File: config.mk
export PLATFORM = asap7
export DESIGN_NAME = escalonador_proc
export DESIGN_NICKNAME = d
export VERILOG_FILES = /design/src/rtl/escalonador_proc_pkg.sv /design/src/rtl/escalonador_proc_contador_quantum.sv /design/src/rtl/escalonador_proc.sv
export SDC_FILE = /design/constraint.sdc
export NUM_CORES = 1
export LEC_CHECK = 0
export ABC_AREA = 1
export BUFFER_PORTS_ARGS = -buffer_cell BUFx2_ASAP7_75t_R
export CORE_MARGIN = 1
export CORE_UTILIZATION = 45
export CORNER = BC
export DETAILED_ROUTE_END_ITERATION = 7
export PLACE_DENSITY_LB_ADDON = 0.3
export SLEW_MARGIN = 15
export SYNTH_ARGS = -nofsm -noshare
export SYNTH_HDL_FRONTEND = slang
export SYNTH_SLANG_ARGS = --single-unit
File: constraint.sdc
# times in ps, capacitances in fF
create_clock -name clock -period 405 [get_ports clock]
set_input_delay 20.25 -clock clock [delete_from_list [all_inputs] [get_ports clock]]
set_output_delay 20.25 -clock clock [all_outputs]
set_load 0.5 [all_outputs]
File: src/rtl/escalonador_proc_pkg.sv
// Shared definitions for the round-robin process scheduler.
//   PC_W              : processor PC width
//   ID_SO/ID_P1/ID_P2 : context identifiers driven on id_proc
//   estado_t          : scheduler FSM encoding
package escalonador_proc_pkg;

    localparam int PC_W = 9;

    localparam logic [1:0] ID_SO = 2'b00;
    localparam logic [1:0] ID_P1 = 2'b01;
    localparam logic [1:0] ID_P2 = 2'b10;

    typedef enum logic [2:0] {
        OCIOSO,
        SELECIONA,
        CARREGA,
        EXECUTA,
        SALVA
    } estado_t;

endpackage

File: src/rtl/escalonador_proc_contador_quantum.sv
// Time-slice counter.
//   clock, reset : rising-edge clock, synchronous active-high reset
//   load, valor  : load the slice length (already clamped to >= 1)
//   dec          : decrement once per executing cycle
//   expira       : high during the last cycle of the slice
module contador_quantum (
    input  logic       clock,
    input  logic       reset,
    input  logic       load,
    input  logic       dec,
    input  logic [7:0] valor,
    output logic       expira
);

    logic [7:0] cnt;

    always_ff @(posedge clock) begin
        if (reset)
            cnt <= '0;
        else if (load)
            cnt <= valor;
        else if (dec && cnt != 8'd0)
            cnt <= cnt - 8'd1;
    end

    // Count of 1 means the current cycle is the final one of the slice.
    assign expira = (cnt == 8'd1);

endmodule

File: src/rtl/escalonador_proc.sv
// Round-robin scheduler between the OS and two user processes.
//   start/quantum/proc_ready : OS request, slice length, loaded processes
//   proc_done/pc_atual       : halt of running process, current processor PC
//   id_proc                  : running context (address-offset select)
//   pc_load/pc_novo          : one-cycle PC load request and value
//   stall/ocioso             : processor freeze, OS running without multitasking
module escalonador_proc
    import escalonador_proc_pkg::*;
(
    input  logic            clock,
    input  logic            reset,
    input  logic            start,
    input  logic [7:0]      quantum,
    input  logic [1:0]      proc_ready,
    input  logic            proc_done,
    input  logic [PC_W-1:0] pc_atual,
    output logic [1:0]      id_proc,
    output logic            pc_load,
    output logic [PC_W-1:0] pc_novo,
    output logic            stall,
    output logic            ocioso
);

    estado_t         estado, prox;
    logic [PC_W-1:0] tabela [0:2];
    logic [1:0]      feito;        // bit0 = P1 halted, bit1 = P2 halted
    logic            ptr;          // 0 -> P1 has priority, 1 -> P2
    logic [1:0]      alvo;         // context chosen at the last selection
    logic            causa_done;   // slice ended by halt, not by expiry
    logic            expira;
    logic [1:0]      eleg;
    logic [1:0]      escolha;
    logic [7:0]      q_ef;

    assign q_ef = (quantum == 8'd0) ? 8'd1 : quantum;

    contador_quantum u_contador (
        .clock  (clock),
        .reset  (reset),
        .load   (estado == CARREGA),
        .dec    (estado == EXECUTA),
        .valor  (q_ef),
        .expira (expira)
    );

    always_comb begin
        eleg    = proc_ready & ~feito;
        escolha = ID_SO;
        if (eleg[ptr])
            escolha = ptr ? ID_P2 : ID_P1;
        else if (eleg[~ptr])
            escolha = ptr ? ID_P1 : ID_P2;
    end

    always_comb begin
        prox    = estado;
        pc_load = 1'b0;
        pc_novo = '0;
        stall   = 1'b0;
        ocioso  = 1'b0;
        id_proc = alvo;
        case (estado)
            OCIOSO: begin
                ocioso  = 1'b1;
                id_proc = ID_SO;
                if (start) prox = SELECIONA;
            end
            SELECIONA: begin
                stall = 1'b1;
                prox  = CARREGA;
            end
            CARREGA: begin
                stall   = 1'b1;
                pc_load = 1'b1;
                pc_novo = tabela[alvo];
                prox    = (alvo == ID_SO) ? OCIOSO : EXECUTA;
            end
            EXECUTA: begin
                if (proc_done || expira) prox = SALVA;
            end
            SALVA: begin
                stall = 1'b1;
                prox  = SELECIONA;
            end
            default: prox = OCIOSO;
        endcase
    end

    always_ff @(posedge clock) begin
        if (reset) begin
            estado     <= OCIOSO;
            for (int i = 0; i < 3; i++) tabela[i] <= '0;
            feito      <= '0;
            ptr        <= 1'b0;
            alvo       <= ID_SO;
            causa_done <= 1'b0;
        end else begin
            estado <= prox;
            case (estado)
                OCIOSO: begin
                    if (start) begin
                        tabela[ID_SO] <= pc_atual;
                        feito         <= '0;
                    end
                end
                SELECIONA: alvo <= escolha;
                // Value from the final executing cycle is what SALVA acts on;
                // halt wins over a coincident expiry.
                EXECUTA:   causa_done <= proc_done;
                SALVA: begin
                    if (causa_done)
                        feito[alvo == ID_P2] <= 1'b1;
                    else
                        tabela[alvo] <= pc_atual;
                    ptr <= (alvo == ID_P1);
                end
                default: ;
            endcase
        end
    end

endmodule

* Word level (Yosys, flattened, before mapping)
Memories as Yosys holds them, arrays and structs flattened. A register that Yosys moved wholly into a read port is not among the register bits.
Index checks and enable logic that the tools add are counted.
** Word-level totals
- Bits in registers :: 17
- Memory bits (writable) :: 27
- Input port bits :: 23
- Memories kept :: 1
** Cells by class
- Add/subtract/negate cells :: 1
- Magnitude comparators :: 4
- Eq/ne operators :: 10
- Multiplexer cells :: 41
- Bitwise operators :: 5
- Reduce and logical (&&, ||, !) cells :: 13
** Memories
- tabela :: depth 3, width 9, read ports 1, clocked after Yosys merged registers in 1, write ports 3, line escalonador_proc.sv:25 : logic [PC_W-1:0] tabela [0:2];
** Operator list (count)
- $mux 9 :: 3
- $mux 8 :: 3
- $mux 2 :: 11
- $mux 1 :: 19
- $pmux 3 s5 :: 1
- $reduce_or 9->1 :: 1
- $eq 8x1->1 const B :: 1
- $logic_not 8->1 :: 1
- $reduce_bool 8->1 :: 1
- $sub 8x1->8 const B :: 1
- $eq 3x2->1 const B :: 2
- $lt 1x2->1 const B :: 3
- $mux 3 :: 2
- $ne 2x2->1 const B :: 3
- $pmux 2 s2 :: 1
- $reduce_bool 2->1 :: 2
- $eq 3x1->1 const B :: 1
- $eq 3x3->1 const B :: 1
- $logic_not 3->1 :: 1
- $reduce_and 3->1 :: 1
- $reduce_or 3->1 :: 1
- $and 2x2->2 :: 1
- $eq 2x1->1 const B :: 1
- $eq 2x2->1 const B :: 1
- 10 further kinds :: 11

* Depth between registers and ports, before layout
Gate-level depths: netlist of run 1.
- Word-level depth :: 8
- Mapped depth :: 8

* Modules after synthesis
Synthesis of run 1 repeated with hierarchy kept, for this count alone.
** Second synthesis, totals
- Cell total of the unflattened synthesis :: 348
- Area total of the unflattened synthesis :: 45.985 um2
** Modules (own cells, without submodules)
- escalonador_proc :: times used 1, cells an instance 266, area an instance 36.129 um2, sequential area each 13.705 um2
- contador_quantum :: times used 1, cells an instance 82, area an instance 9.856 um2, sequential area each 2.333 um2

* Worst setup path after synthesis of run 1
Ideal clock, no wire load.
- Path type :: reg2reg
- From :: register estado[1]
- To :: memory tabela[3][0]
- Setup time :: 15.0 ps
- Data arrival time :: 170.4 ps
- Setup slack :: 219.5 ps
- Stages on the path, launching flop included :: 8
- Path buffers :: 1
- Clock period less this slack :: 185.5 ps
- Cell sequence :: DFFHQNx1 NAND2x2 NOR2x2 NAND2x2 NOR2x2 NAND2x2 BUFx6f OA21x2
** RTL lines
- from (decl) :: line escalonador_proc.sv:24 : estado_t estado, prox;
- from (signal assigned) :: line escalonador_proc.sv:98 : estado <= prox;
- to (decl) :: line escalonador_proc.sv:25

==> flow_summary_export.csv, run 1 <==
group,metric,value,unit
global_route,grt_pass1_wl,1330,um
yosys,synth_top_area_share,36.7,%
cells_and_area,final_common_cell,"BUFx2",
worst_setup_path,regToRegSetupSlack,178,ps
timing,clock_skew,4.01,ps
cells_and_area,area_growth,14.5,%
yosys,netlist-cell-type-count,25,
yosys,yosysWarnings,1,
worst_setup_path,crit_chain,"INVx1 -> AO21x1 -> AO21x1 -> AOI21x1 -> BUFx2",
clock_tree,numCtsBuffers,5,
timing,relSlewSlack,67.6,%
die,start_util,45.8,%
timing,post-route-period-util,71.7,%
yosys,synthArstFlopShare,0,%
clock_tree,cts_setup_buffers,0,
cells_and_area,mostFrequentLayoutCells,"67 x BUFx2, 63 x AO21x1, 59 x INVx1",
yosys,ys_seq_area_share,36.7,%
die,row_count,36,
timing,finalSetupViolations,0,
timing,worstMarginPinSlew,104,ps
yosys,synth_area_leader_cell,"DFFHQNx1",
timing,hold_viol,0,
worst_setup_path,r2r_start,"estado[1]",
min_path,min-delay-start,"pc_atual[5]",
die,die_h,11.9,um
placed_design,place_congestion,0.514,
die,core,95.5,um2
yosys,synthFlopType,"DFFHQNx1",
clock_tree,clk_latency,45,ps
cells_and_area,final_util,52.4,%
placed_design,portBuffers,36,
worst_setup_path,max_stage_delay,86,ps
cells_and_area,nFillCells,523,
detailed_routing,drt.antenna.violating_nets,0,
global_route,grt_remaining_overflow,0,
timing,rsz0062_at_grt,"false",
power,p_per_area,11700,nW/um2
min_path,hp-class,"in -> reg",
timing,fmax,3440,MHz
cells_and_area,multi_input_area,23.8,um2
worst_setup_path,endpoint_kind,"primary output",
die,die_area,141,um2
clock_tree,htreeDepth,2,
global_route,grt_pass1_vias,3001,
clock_tree,cts.sinks,55,
cells_and_area,fin_nets,441,
worst_setup_path,ff2ff_path_depth,6,
yosys,syn_area,43.7,um2
global_route,grtUsageTotal,7.38,%
worst_setup_path,arrival,270,ps
cells_and_area,diodes,0,
power,vdd_drop_max,3200,uV
clock_tree,tritoncts,"built",
placed_design,dp_hpwl,556,um
worst_setup_path,critPathMostFrequentCell,"AO21x1",
worst_setup_path,required,385,ps
cells_and_area,drive_above_1_share,25.3,%
die,num_io_pins,37,
clock_tree,clkTransAtPathRegs,41,ps
timing,slew_viol_final,0,
cells_and_area,seq_area,16.0,um2
min_path,whs_path_depth,4,
outcome,status,"completed",
yosys,synth_seq_cells,55,
global_route,grt_max_degree,22,
timing,finalSetupTns,0,ps
detailed_routing,wl,787,um
power,leakage,29.4,nW
detailed_routing,via_count,3038,
die,die_x,11.9,um
yosys,synthCells,362,
clock_tree,ctsHoldBuffers,24,
detailed_routing,viasPerCell,6.19,
min_path,hold-path-endpoint,"tabela[0][5]",
detailed_routing,first_pass_iters,3,
run,cap_violations,0,
detailed_routing,drtIter0Drc,48,
clock_tree,root_buffer,"BUFx2",
worst_setup_path,timing_worst_setup_path_type,"reg -> out",
yosys,synth_fp_nets,385,
worst_setup_path,timing.rr.end,"u_contador.cnt[7]",
clock_tree,clockBufferDepth,2,
detailed_routing,post_drt_wl_per_cell,1.60,um
timing,fin_crit,290,ps
yosys,syn_area_per_cell,0.121,um2
yosys,synth_area_leaders,"DFFHQNx1 37%, AO21x1 13%, NOR2x1 8.2%",
worst_setup_path,cp_slowest_cell,"DFFHQNx1",
detailed_routing,drc,0,
worst_setup_path,start_kind,"flop",
clock_tree,ctsResizeCount,0,
worst_setup_path,crit_path_max_fanout,19,
through the flow:
stage | hold slack [ps] | cell area [um2] | setup WS (ps) | std cells | power [W]
floorplan | 23.2 | 43.7 | 220 | 362 | 0.000460
global placement | 36.3 | 47.2 | 172 | 457 | 0.000481
detailed placement | 36.9 | 47.2 | 170 | 457 | 0.000483
CTS | 0.851 | 49.9 | 115 | 489 | 0.000585
global route | 0.338 | 50.1 | 103 | 491 | 0.000604
finish | 1.65 | 50.1 | 115 | 491 | 0.000584
layout make-up:
class                   instances  area share [%]
clock buffers                   6           0.961
clock inverters                 2           0.903
inverters                      60            5.33
multi-input cells             234            47.6
flip-flops and latches         55            32.0
well taps                      72            4.19
repair buffers                 62            9.03
layer usage:
| metal | up-vias | wire [um] | share of wire, % | global-route usage [%] |
|---|---|---|---|---|
| M7 | - | 0 | 0 | 0 |
| M6 | 0 | 0 | 0 | 0 |
| M5 | 0 | 25 | 3.2 | 2.02 |
| M4 | 25 | 58 | 7.4 | 2.18 |
| M3 | 129 | 365 | 46 | 14.2 |
| M2 | 1608 | 338 | 43 | 17.6 |
| M1 | 1276 | - | - | - |
flip-flops by register name (all words and copies together) (netlist names), named ones only:
name and flops:
estado 3, alvo 2, u_contador.cnt 8, ptr 1, causa_done 1, feito 2
tabela 36
where the power goes:
part	leakage (nW)	internal (W)	total [W]	switching, W
registers	8.65	0.000233	0.000258	0.0000248
logic	20.2	0.0000950	0.000223	0.000128
clock network	0.502	0.0000290	0.000103	0.0000739
synthesized netlist by cell type (2+ instances only):
cell type / instances
NOR2x1: 41
NAND2x2: 6
NOR2x2: 2
OAI21x1: 20
BUFx2: 6
AND2x2: 8
BUFx6f: 3
AOI21x1: 27
AND3x1: 6
OR3x4: 2
BUFx3: 4
AO21x1: 63
DFFHQNx1: 55
INVx1: 59
NAND2x1: 27
NOR3x1: 2
OA21x2: 13
XOR2x2: 2
NAND3x1: 10
critical path, delay by kind of cell (launching register included):
family / cells / cell delay (ps)
buffers and inverters: 2 / 79
flip-flops: 1 / 86
AO/OA/AOI/OAI: 3 / 57
worst max-delay path by stage:
stage / startpoint / to / slack (ps) / depth (start not counted)
floorplan: estado[1] / tabela[3][0] / 220 / 7
global placement: flop / pc_novo[7] / 172 / 5
detailed placement: flop / pc_novo[2] / 170 / 5
CTS: flop / pc_novo[2] / 115 / 5
global route: flop / pc_novo[2] / 103 / 5
finish: flop / pc_novo[3] / 115 / 5
cell families (layout without fill, tap and decap cells):
family                    after synthesis  after routing  synth area share [%]
AOI/OAI and AO/OA                     125            125                  29.0
xor gates and xnor gates                2              2                 0.733
buffers and inverters                  73            130                  8.90
DFF                                    55             55                  36.7
and+or+nand+nor                       107            107                  24.7
(Power assumes the default switching activity.)
==> run 2: changes to the inputs <==
==> constraint.sdc (replaced) <==
# times in ps, capacitances in fF
create_clock -name clock -period 285 [get_ports clock]
set_input_delay 14.25 -clock clock [delete_from_list [all_inputs] [get_ports clock]]
set_output_delay 14.25 -clock clock [all_outputs]
set_load 0.5 [all_outputs]
==> flow_summary_export.csv, run 2 (synthesis gave the netlist of run 1 again) <==
group,metric,value,unit
placed_design,post-place-cells,459,
timing,clock_skew,4.92,ps
cells_and_area,drive_above_1_share,27.0,%
cells_and_area,top_regs,"tabela (36), u_contador.cnt (8), estado (3)",
timing,finalSetupTns,0,ps
worst_setup_path,cp_slowest_cell,"INVx1",
timing,fin_crit,251,ps
worst_setup_path,timing_worst_setup_path_type,"reg -> out",
timing,fmax,3980,MHz
detailed_routing,drc,0,
detailed_routing,viasPerCell,5.98,
detailed_routing,via_count,2994,
min_path,hold-path-endpoint,"estado[0]",
timing,hold_viol,0,
clock_tree,tritoncts,"built",
worst_setup_path,required,271,ps
detailed_routing,wl,768,um
worst_setup_path,crit_chain,"BUFx3 -> INVx1 -> AO21x1 -> AO21x1 -> AOI21x1 -> BUFx2",
power,leakage,29.9,nW
detailed_routing,drtIter0Drc,58,
power,vdd_drop_max,3920,uV
cells_and_area,max_flop_register,"tabela",
timing,rsz0062_at_grt,"false",
clock_tree,ctsHoldBuffers,32,
clock_tree,clockBufferDepth,2,
die,num_io_pins,37,
worst_setup_path,timing.rr.end,"tabela[0][3]",
worst_setup_path,start_kind,"flop",
worst_setup_path,arrival,237,ps
die,die_h,11.9,um
clock_tree,numCtsBuffers,5,
run,cap_violations,0,
outcome,status,"completed",
detailed_routing,post_drt_wl_per_cell,1.53,um
cells_and_area,mostFrequentLayoutCells,"75 x BUFx2, 63 x AO21x1, 59 x INVx1",
cells_and_area,fin_cells,501,
worst_setup_path,critPathMostFrequentCell,"AO21x1",
global_route,grt_pass1_vias,2997,
die,die_x,11.9,um
clock_tree,htreeDepth,2,
timing,finalSetupViolations,0,
worst_setup_path,r2r_start,"estado[1]",
placed_design,place_congestion,0.514,
worst_setup_path,endpoint_kind,"primary output",
timing,fin_ws,33.7,ps
min_path,min-delay-start,"proc_done",
clock_tree,clk_latency,46,ps
global_route,grt_pass1_wl,1290,um
power,p_per_area,16300,nW/um2
global_route,grt_remaining_overflow,0,
cells_and_area,final_util,53.4,%
min_path,whs_path_depth,5,
min_path,hp-class,"in -> reg",
die,row_count,36,
clock_tree,cts.sinks,55,
placed_design,portBuffers,36,
worst_setup_path,ff2ff_path_depth,7,
placed_design,preCtsSetupSlack,78.7,ps
worst_setup_path,regToRegSetupSlack,77,ps
global_route,grtUsageTotal,7.14,%
cells_and_area,final_common_cell,"BUFx2",
clock_tree,cts_setup_buffers,0,
die,die_area,141,um2
worst_setup_path,crit_path_max_fanout,19,
detailed_routing,drt.antenna.violating_nets,0,
worst_setup_path,path_buf_inv,3,
clock_tree,root_buffer,"BUFx2",
cells_and_area,diodes,0,
placed_design,dp_hpwl,551,um
worst_setup_path,cp_top_family,"buffers and inverters",
timing,slew_viol_final,0,
timing,worstMarginPinSlew,93.6,ps
die,start_util,45.8,%
cells_and_area,fin_nets,451,
detailed_routing,first_pass_iters,3,
cells_and_area,area_growth,16.6,%
global_route,grt_max_degree,22,
clock_tree,ctsResizeCount,0,
timing,relSlewSlack,70.7,%
worst_setup_path,max_stage_delay,46,ps
cells_and_area,largest_register_ffs,36,
timing,post-route-period-util,88.2,%
clock_tree,clkTransAtPathRegs,40,ps
die,core,95.5,um2
## run 2: changes by cell type in the layout (fill, tap and decap cells not counted)
cell	delta
INVx5	-1
BUFx3	+2
BUFx2	+8
BUFx4f	-1
CKINVDCx5p33	+1
INVx3	+1
## run 2: worst max-delay path by stage
stage / slack, ps / end / depth (start not counted)
after floorplan: 100 / tabela[3][0] / 7
after global placement: 83 / tabela[0][1] / 7
after detailed placement: 79 / tabela[0][5] / 7
after CTS: 34 / pc_novo[2] / 6
after global routing: 24 / pc_novo[2] / 6
final: 34 / pc_novo[2] / 6
## run 2: per-stage QoR
stage | instance area [um2] | power [W] | hold slack, ps
finish | 51.0 | 0.000831 | 2.89
global route | 51.0 | 0.000861 | 0.325
CTS | 50.9 | 0.000834 | 0.867
detailed placement | 47.4 | 0.000689 | 32.5
global placement | 47.4 | 0.000687 | 32.5
floorplan | 43.7 | 0.000653 | 17.2
## run 2: metal layers
metal	GRT usage (%)	wire length [um]
M5	1.96	23
M7	0	0
M6	0	0
M4	1.86	68
M3	14.1	359
M2	16.8	316
## run 2: power by group
group          switching (W)  internal [W]  total (W)
Clock               0.000106     0.0000356   0.000142
Combinational       0.000189      0.000139   0.000328
Sequential         0.0000295      0.000331   0.000361
## run 2: area by class of cell
cell class | instances | area (um2)
Multi-Input combinational cell | 234 | 23.8
Fill cell | 525 | 44.5
Inverter | 60 | 2.67
Timing Repair Buffer | 72 | 5.28
Sequential cell | 55 | 16.0
Tap cell | 72 | 2.10
Clock buffer | 5 | 0.365
Clock inverter | 3 | 0.744
## run 2: worst min-delay path, cell delays in order
cell	delay, ps
BUFx2	10
INVx1	4
AND2x2	14
AOI21x1	13
AOI21x1	7
==> run 3: changes to the inputs <==
--- a/config.mk
+++ b/config.mk
@@ -5,7 +5,7 @@
 export SDC_FILE = /design/constraint.sdc
 export NUM_CORES = 1
 export LEC_CHECK = 0
-export ABC_AREA = 1
+export ABC_AREA = 0
 export BUFFER_PORTS_ARGS = -buffer_cell BUFx2_ASAP7_75t_R
 export CORE_MARGIN = 1
 export CORE_UTILIZATION = 45
==> flow_summary_export.csv, run 3 <==
group,metric,value,unit
outcome,status,"completed",
cells_and_area,final_common_cell,"BUFx2",
worst_setup_path,required,271,ps
cells_and_area,max_flop_register,"tabela",
yosys,synth_area_leader_cell,"DFFHQNx1",
power,p_switching,0.000280,W
clock_tree,cts.sinks,55,
die,die_h,11.8,um
global_route,grt_pass1_vias,3105,
power,swShare,35.8,%
cells_and_area,diodes,0,
cells_and_area,top_regs,"tabela (36), u_contador.cnt (8), estado (3)",
detailed_routing,viasPerCell,6.81,
clock_tree,numCtsBuffers,5,
global_route,grt_remaining_overflow,0,
yosys,synth_fp_nets,375,
cells_and_area,seq_area,16.0,um2
yosys,syn_area,43.4,um2
die,core,95.0,um2
timing,rsz0062_at_grt,"false",
timing,hold_viol,0,
power,internal-power,0.000504,W
power,p_per_area,16000,nW/um2
yosys,synth_top_area_share,37.0,%
yosys,yosysWarnings,1,
die,die_x,11.8,um
cells_and_area,area_growth,12.9,%
timing,post-route-period-util,91.9,%
yosys,synth_area_leaders,"DFFHQNx1 37%, OA211x2 11%, NAND2x1 7.9%",
yosys,netlist-cell-type-count,33,
worst_setup_path,start_kind,"flop",
global_route,grt_pass1_wl,1390,um
power,power.total,0.000784,W
die,start_util,45.6,%
power,leakage,30.2,nW
placed_design,portBuffers,36,
global_route,grt_max_degree,37,
detailed_routing,via_count,3229,
timing,fmax,3820,MHz
cells_and_area,multi_input_area,22.6,um2
cells_and_area,fin_nets,424,
cells_and_area,largest_register_ffs,36,
cells_and_area,mostFrequentLayoutCells,"68 x BUFx2, 55 x INVx1, 55 x DFFHQNx1",
die,die_area,140,um2
yosys,syn_area_per_cell,0.123,um2
power,clkPwrFrac,17.2,%
detailed_routing,drc,0,
worst_setup_path,arrival,248,ps
placed_design,dp_hpwl,589,um
run,cap_violations,0,
power,power.share.sequential,46.6,%
clock_tree,ctsResizeCount,0,
detailed_routing,wl,854,um
global_route,grtUsageTotal,7.66,%
timing,slew_viol_final,0,
cells_and_area,nFillCells,533,
yosys,synth_common_cells,"55 x DFFHQNx1, 55 x INVx1, 42 x OA211x2",
die,num_io_pins,37,
timing,finalSetupViolations,0,
die,row_count,36,
detailed_routing,drtIter0Drc,108,
yosys,ys_seq_area_share,37.0,%
yosys,synth_seq_cells,55,
clock_tree,clockBufferDepth,2,
timing,fin_crit,262,ps
timing,worstMarginPinSlew,130,ps
clock_tree,root_buffer,"BUFx2",
detailed_routing,first_pass_iters,4,
detailed_routing,post_drt_wl_per_cell,1.80,um
power,combPwrFrac,36.3,%
timing,relSlewSlack,59.4,%
clock_tree,clkTransAtPathRegs,37,ps
placed_design,place_congestion,0.542,
clock_tree,clk_latency,44,ps
power,vdd_drop_max,4100,uV
clock_tree,htreeDepth,2,
worst_setup_path,regToRegSetupSlack,60,ps
min_path,hp-class,"in -> reg",
timing,clock_skew,4.49,ps
worst_setup_path,crit_path_max_fanout,14,
yosys,synthFlopType,"DFFHQNx1",
timing,finalSetupTns,0,ps
worst_setup_path,timing_worst_setup_path_type,"reg -> out",
yosys,synthArstFlopShare,0,%
yosys,synthCells,352,
cells_and_area,drive_above_1_share,39.6,%
worst_setup_path,endpoint_kind,"primary output",
clock_tree,tritoncts,"built",
detailed_routing,drt.antenna.violating_nets,0,
==> run 3: cell count changes in the layout (fill, tap and decap cells not counted), sizes merged, moves of 12 or more <==
cell / before / now
OA211: 1 / 42
AO21: 63 / 25
NOR2: 43 / 12
AOI21: 27 / 5
OAI21: 20 / 2
OA21: 13 / 25
==> run 3: power groups by stage <==
stage               Clock (W)  Sequential, W  Combinational [W]
global placement            0       0.000376           0.000273
detailed placement          0       0.000376           0.000275
finish               0.000135       0.000365           0.000285
CTS                  0.000136       0.000365           0.000283
global route         0.000143       0.000368           0.000298
floorplan                   0       0.000363           0.000254
==> run 3: layout make-up <==
cell class	instances	share of cell area, %
Multi-Input combinational cell	216	46.2
Sequential cell	55	32.7
Inverter	57	5.15
Timing Repair Buffer	66	9.94
Clock inverter	2	0.804
Clock buffer	6	0.893
Tap cell	72	4.29
==> run 3: metal layers <==
layer | GRT usage [%] | up-vias | wire length [um]
M1 | - | 1322 | -
M2 | 17.9 | 1712 | 347
M3 | 15.8 | 177 | 409
M4 | 2.15 | 18 | 81
M5 | 1.39 | 0 | 15
M6 | 0 | 0 | 0
M7 | 0 | - | 0
==> run 3: worst paths after layout <==
kind / end / start / depth (start not counted)
max: pc_novo[1] / estado[0] / 5
min: u_contador.cnt[3] / quantum[3] / 4
min reg2reg: feito[1] / feito[1] / 1
max reg2reg: tabela[1][3] / estado[1] / 4
==> run 3: timing repair <==
action	CTS	global route
endpoints found under the hold margin	42	0
hold buffers	26	0
setup buffers	0	0
setup endpoints to repair	0	0
==> run 3: kinds of logic (layout without fill, tap and decap cells) <==
kind of cell / Yosys count / after routing / share of synthesized area, %
compound gates: 119 / 119 / 31.0
simple gates: 96 / 96 / 20.8
buf+inv: 81 / 131 / 10.9
flops: 55 / 55 / 37.0
xor+xnor: 1 / 1 / 0.370
==> run 3: worst max-delay path: stages, from the launching register on <==
cell and delay (ps):
DFFHQNx1 58, INVx1 35, OR3x1 43, INVx2 29, OA21x2 21, BUFx2 12
==> run 3: stage by stage <==
stage	cells	utilization (%)	hold slack (ps)	cell area (um2)	setup slack, ps
final	474	51.6	0.0996	49.0	23.2
after global routing	474	51.6	0.751	49.0	15.8
after CTS	474	51.6	0.118	49.0	25.1
after detailed placement	440	48.7	33.3	46.2	62.2
after global placement	440	48.7	33.1	46.2	67.0
after floorplan	352	-	16.9	43.4	110
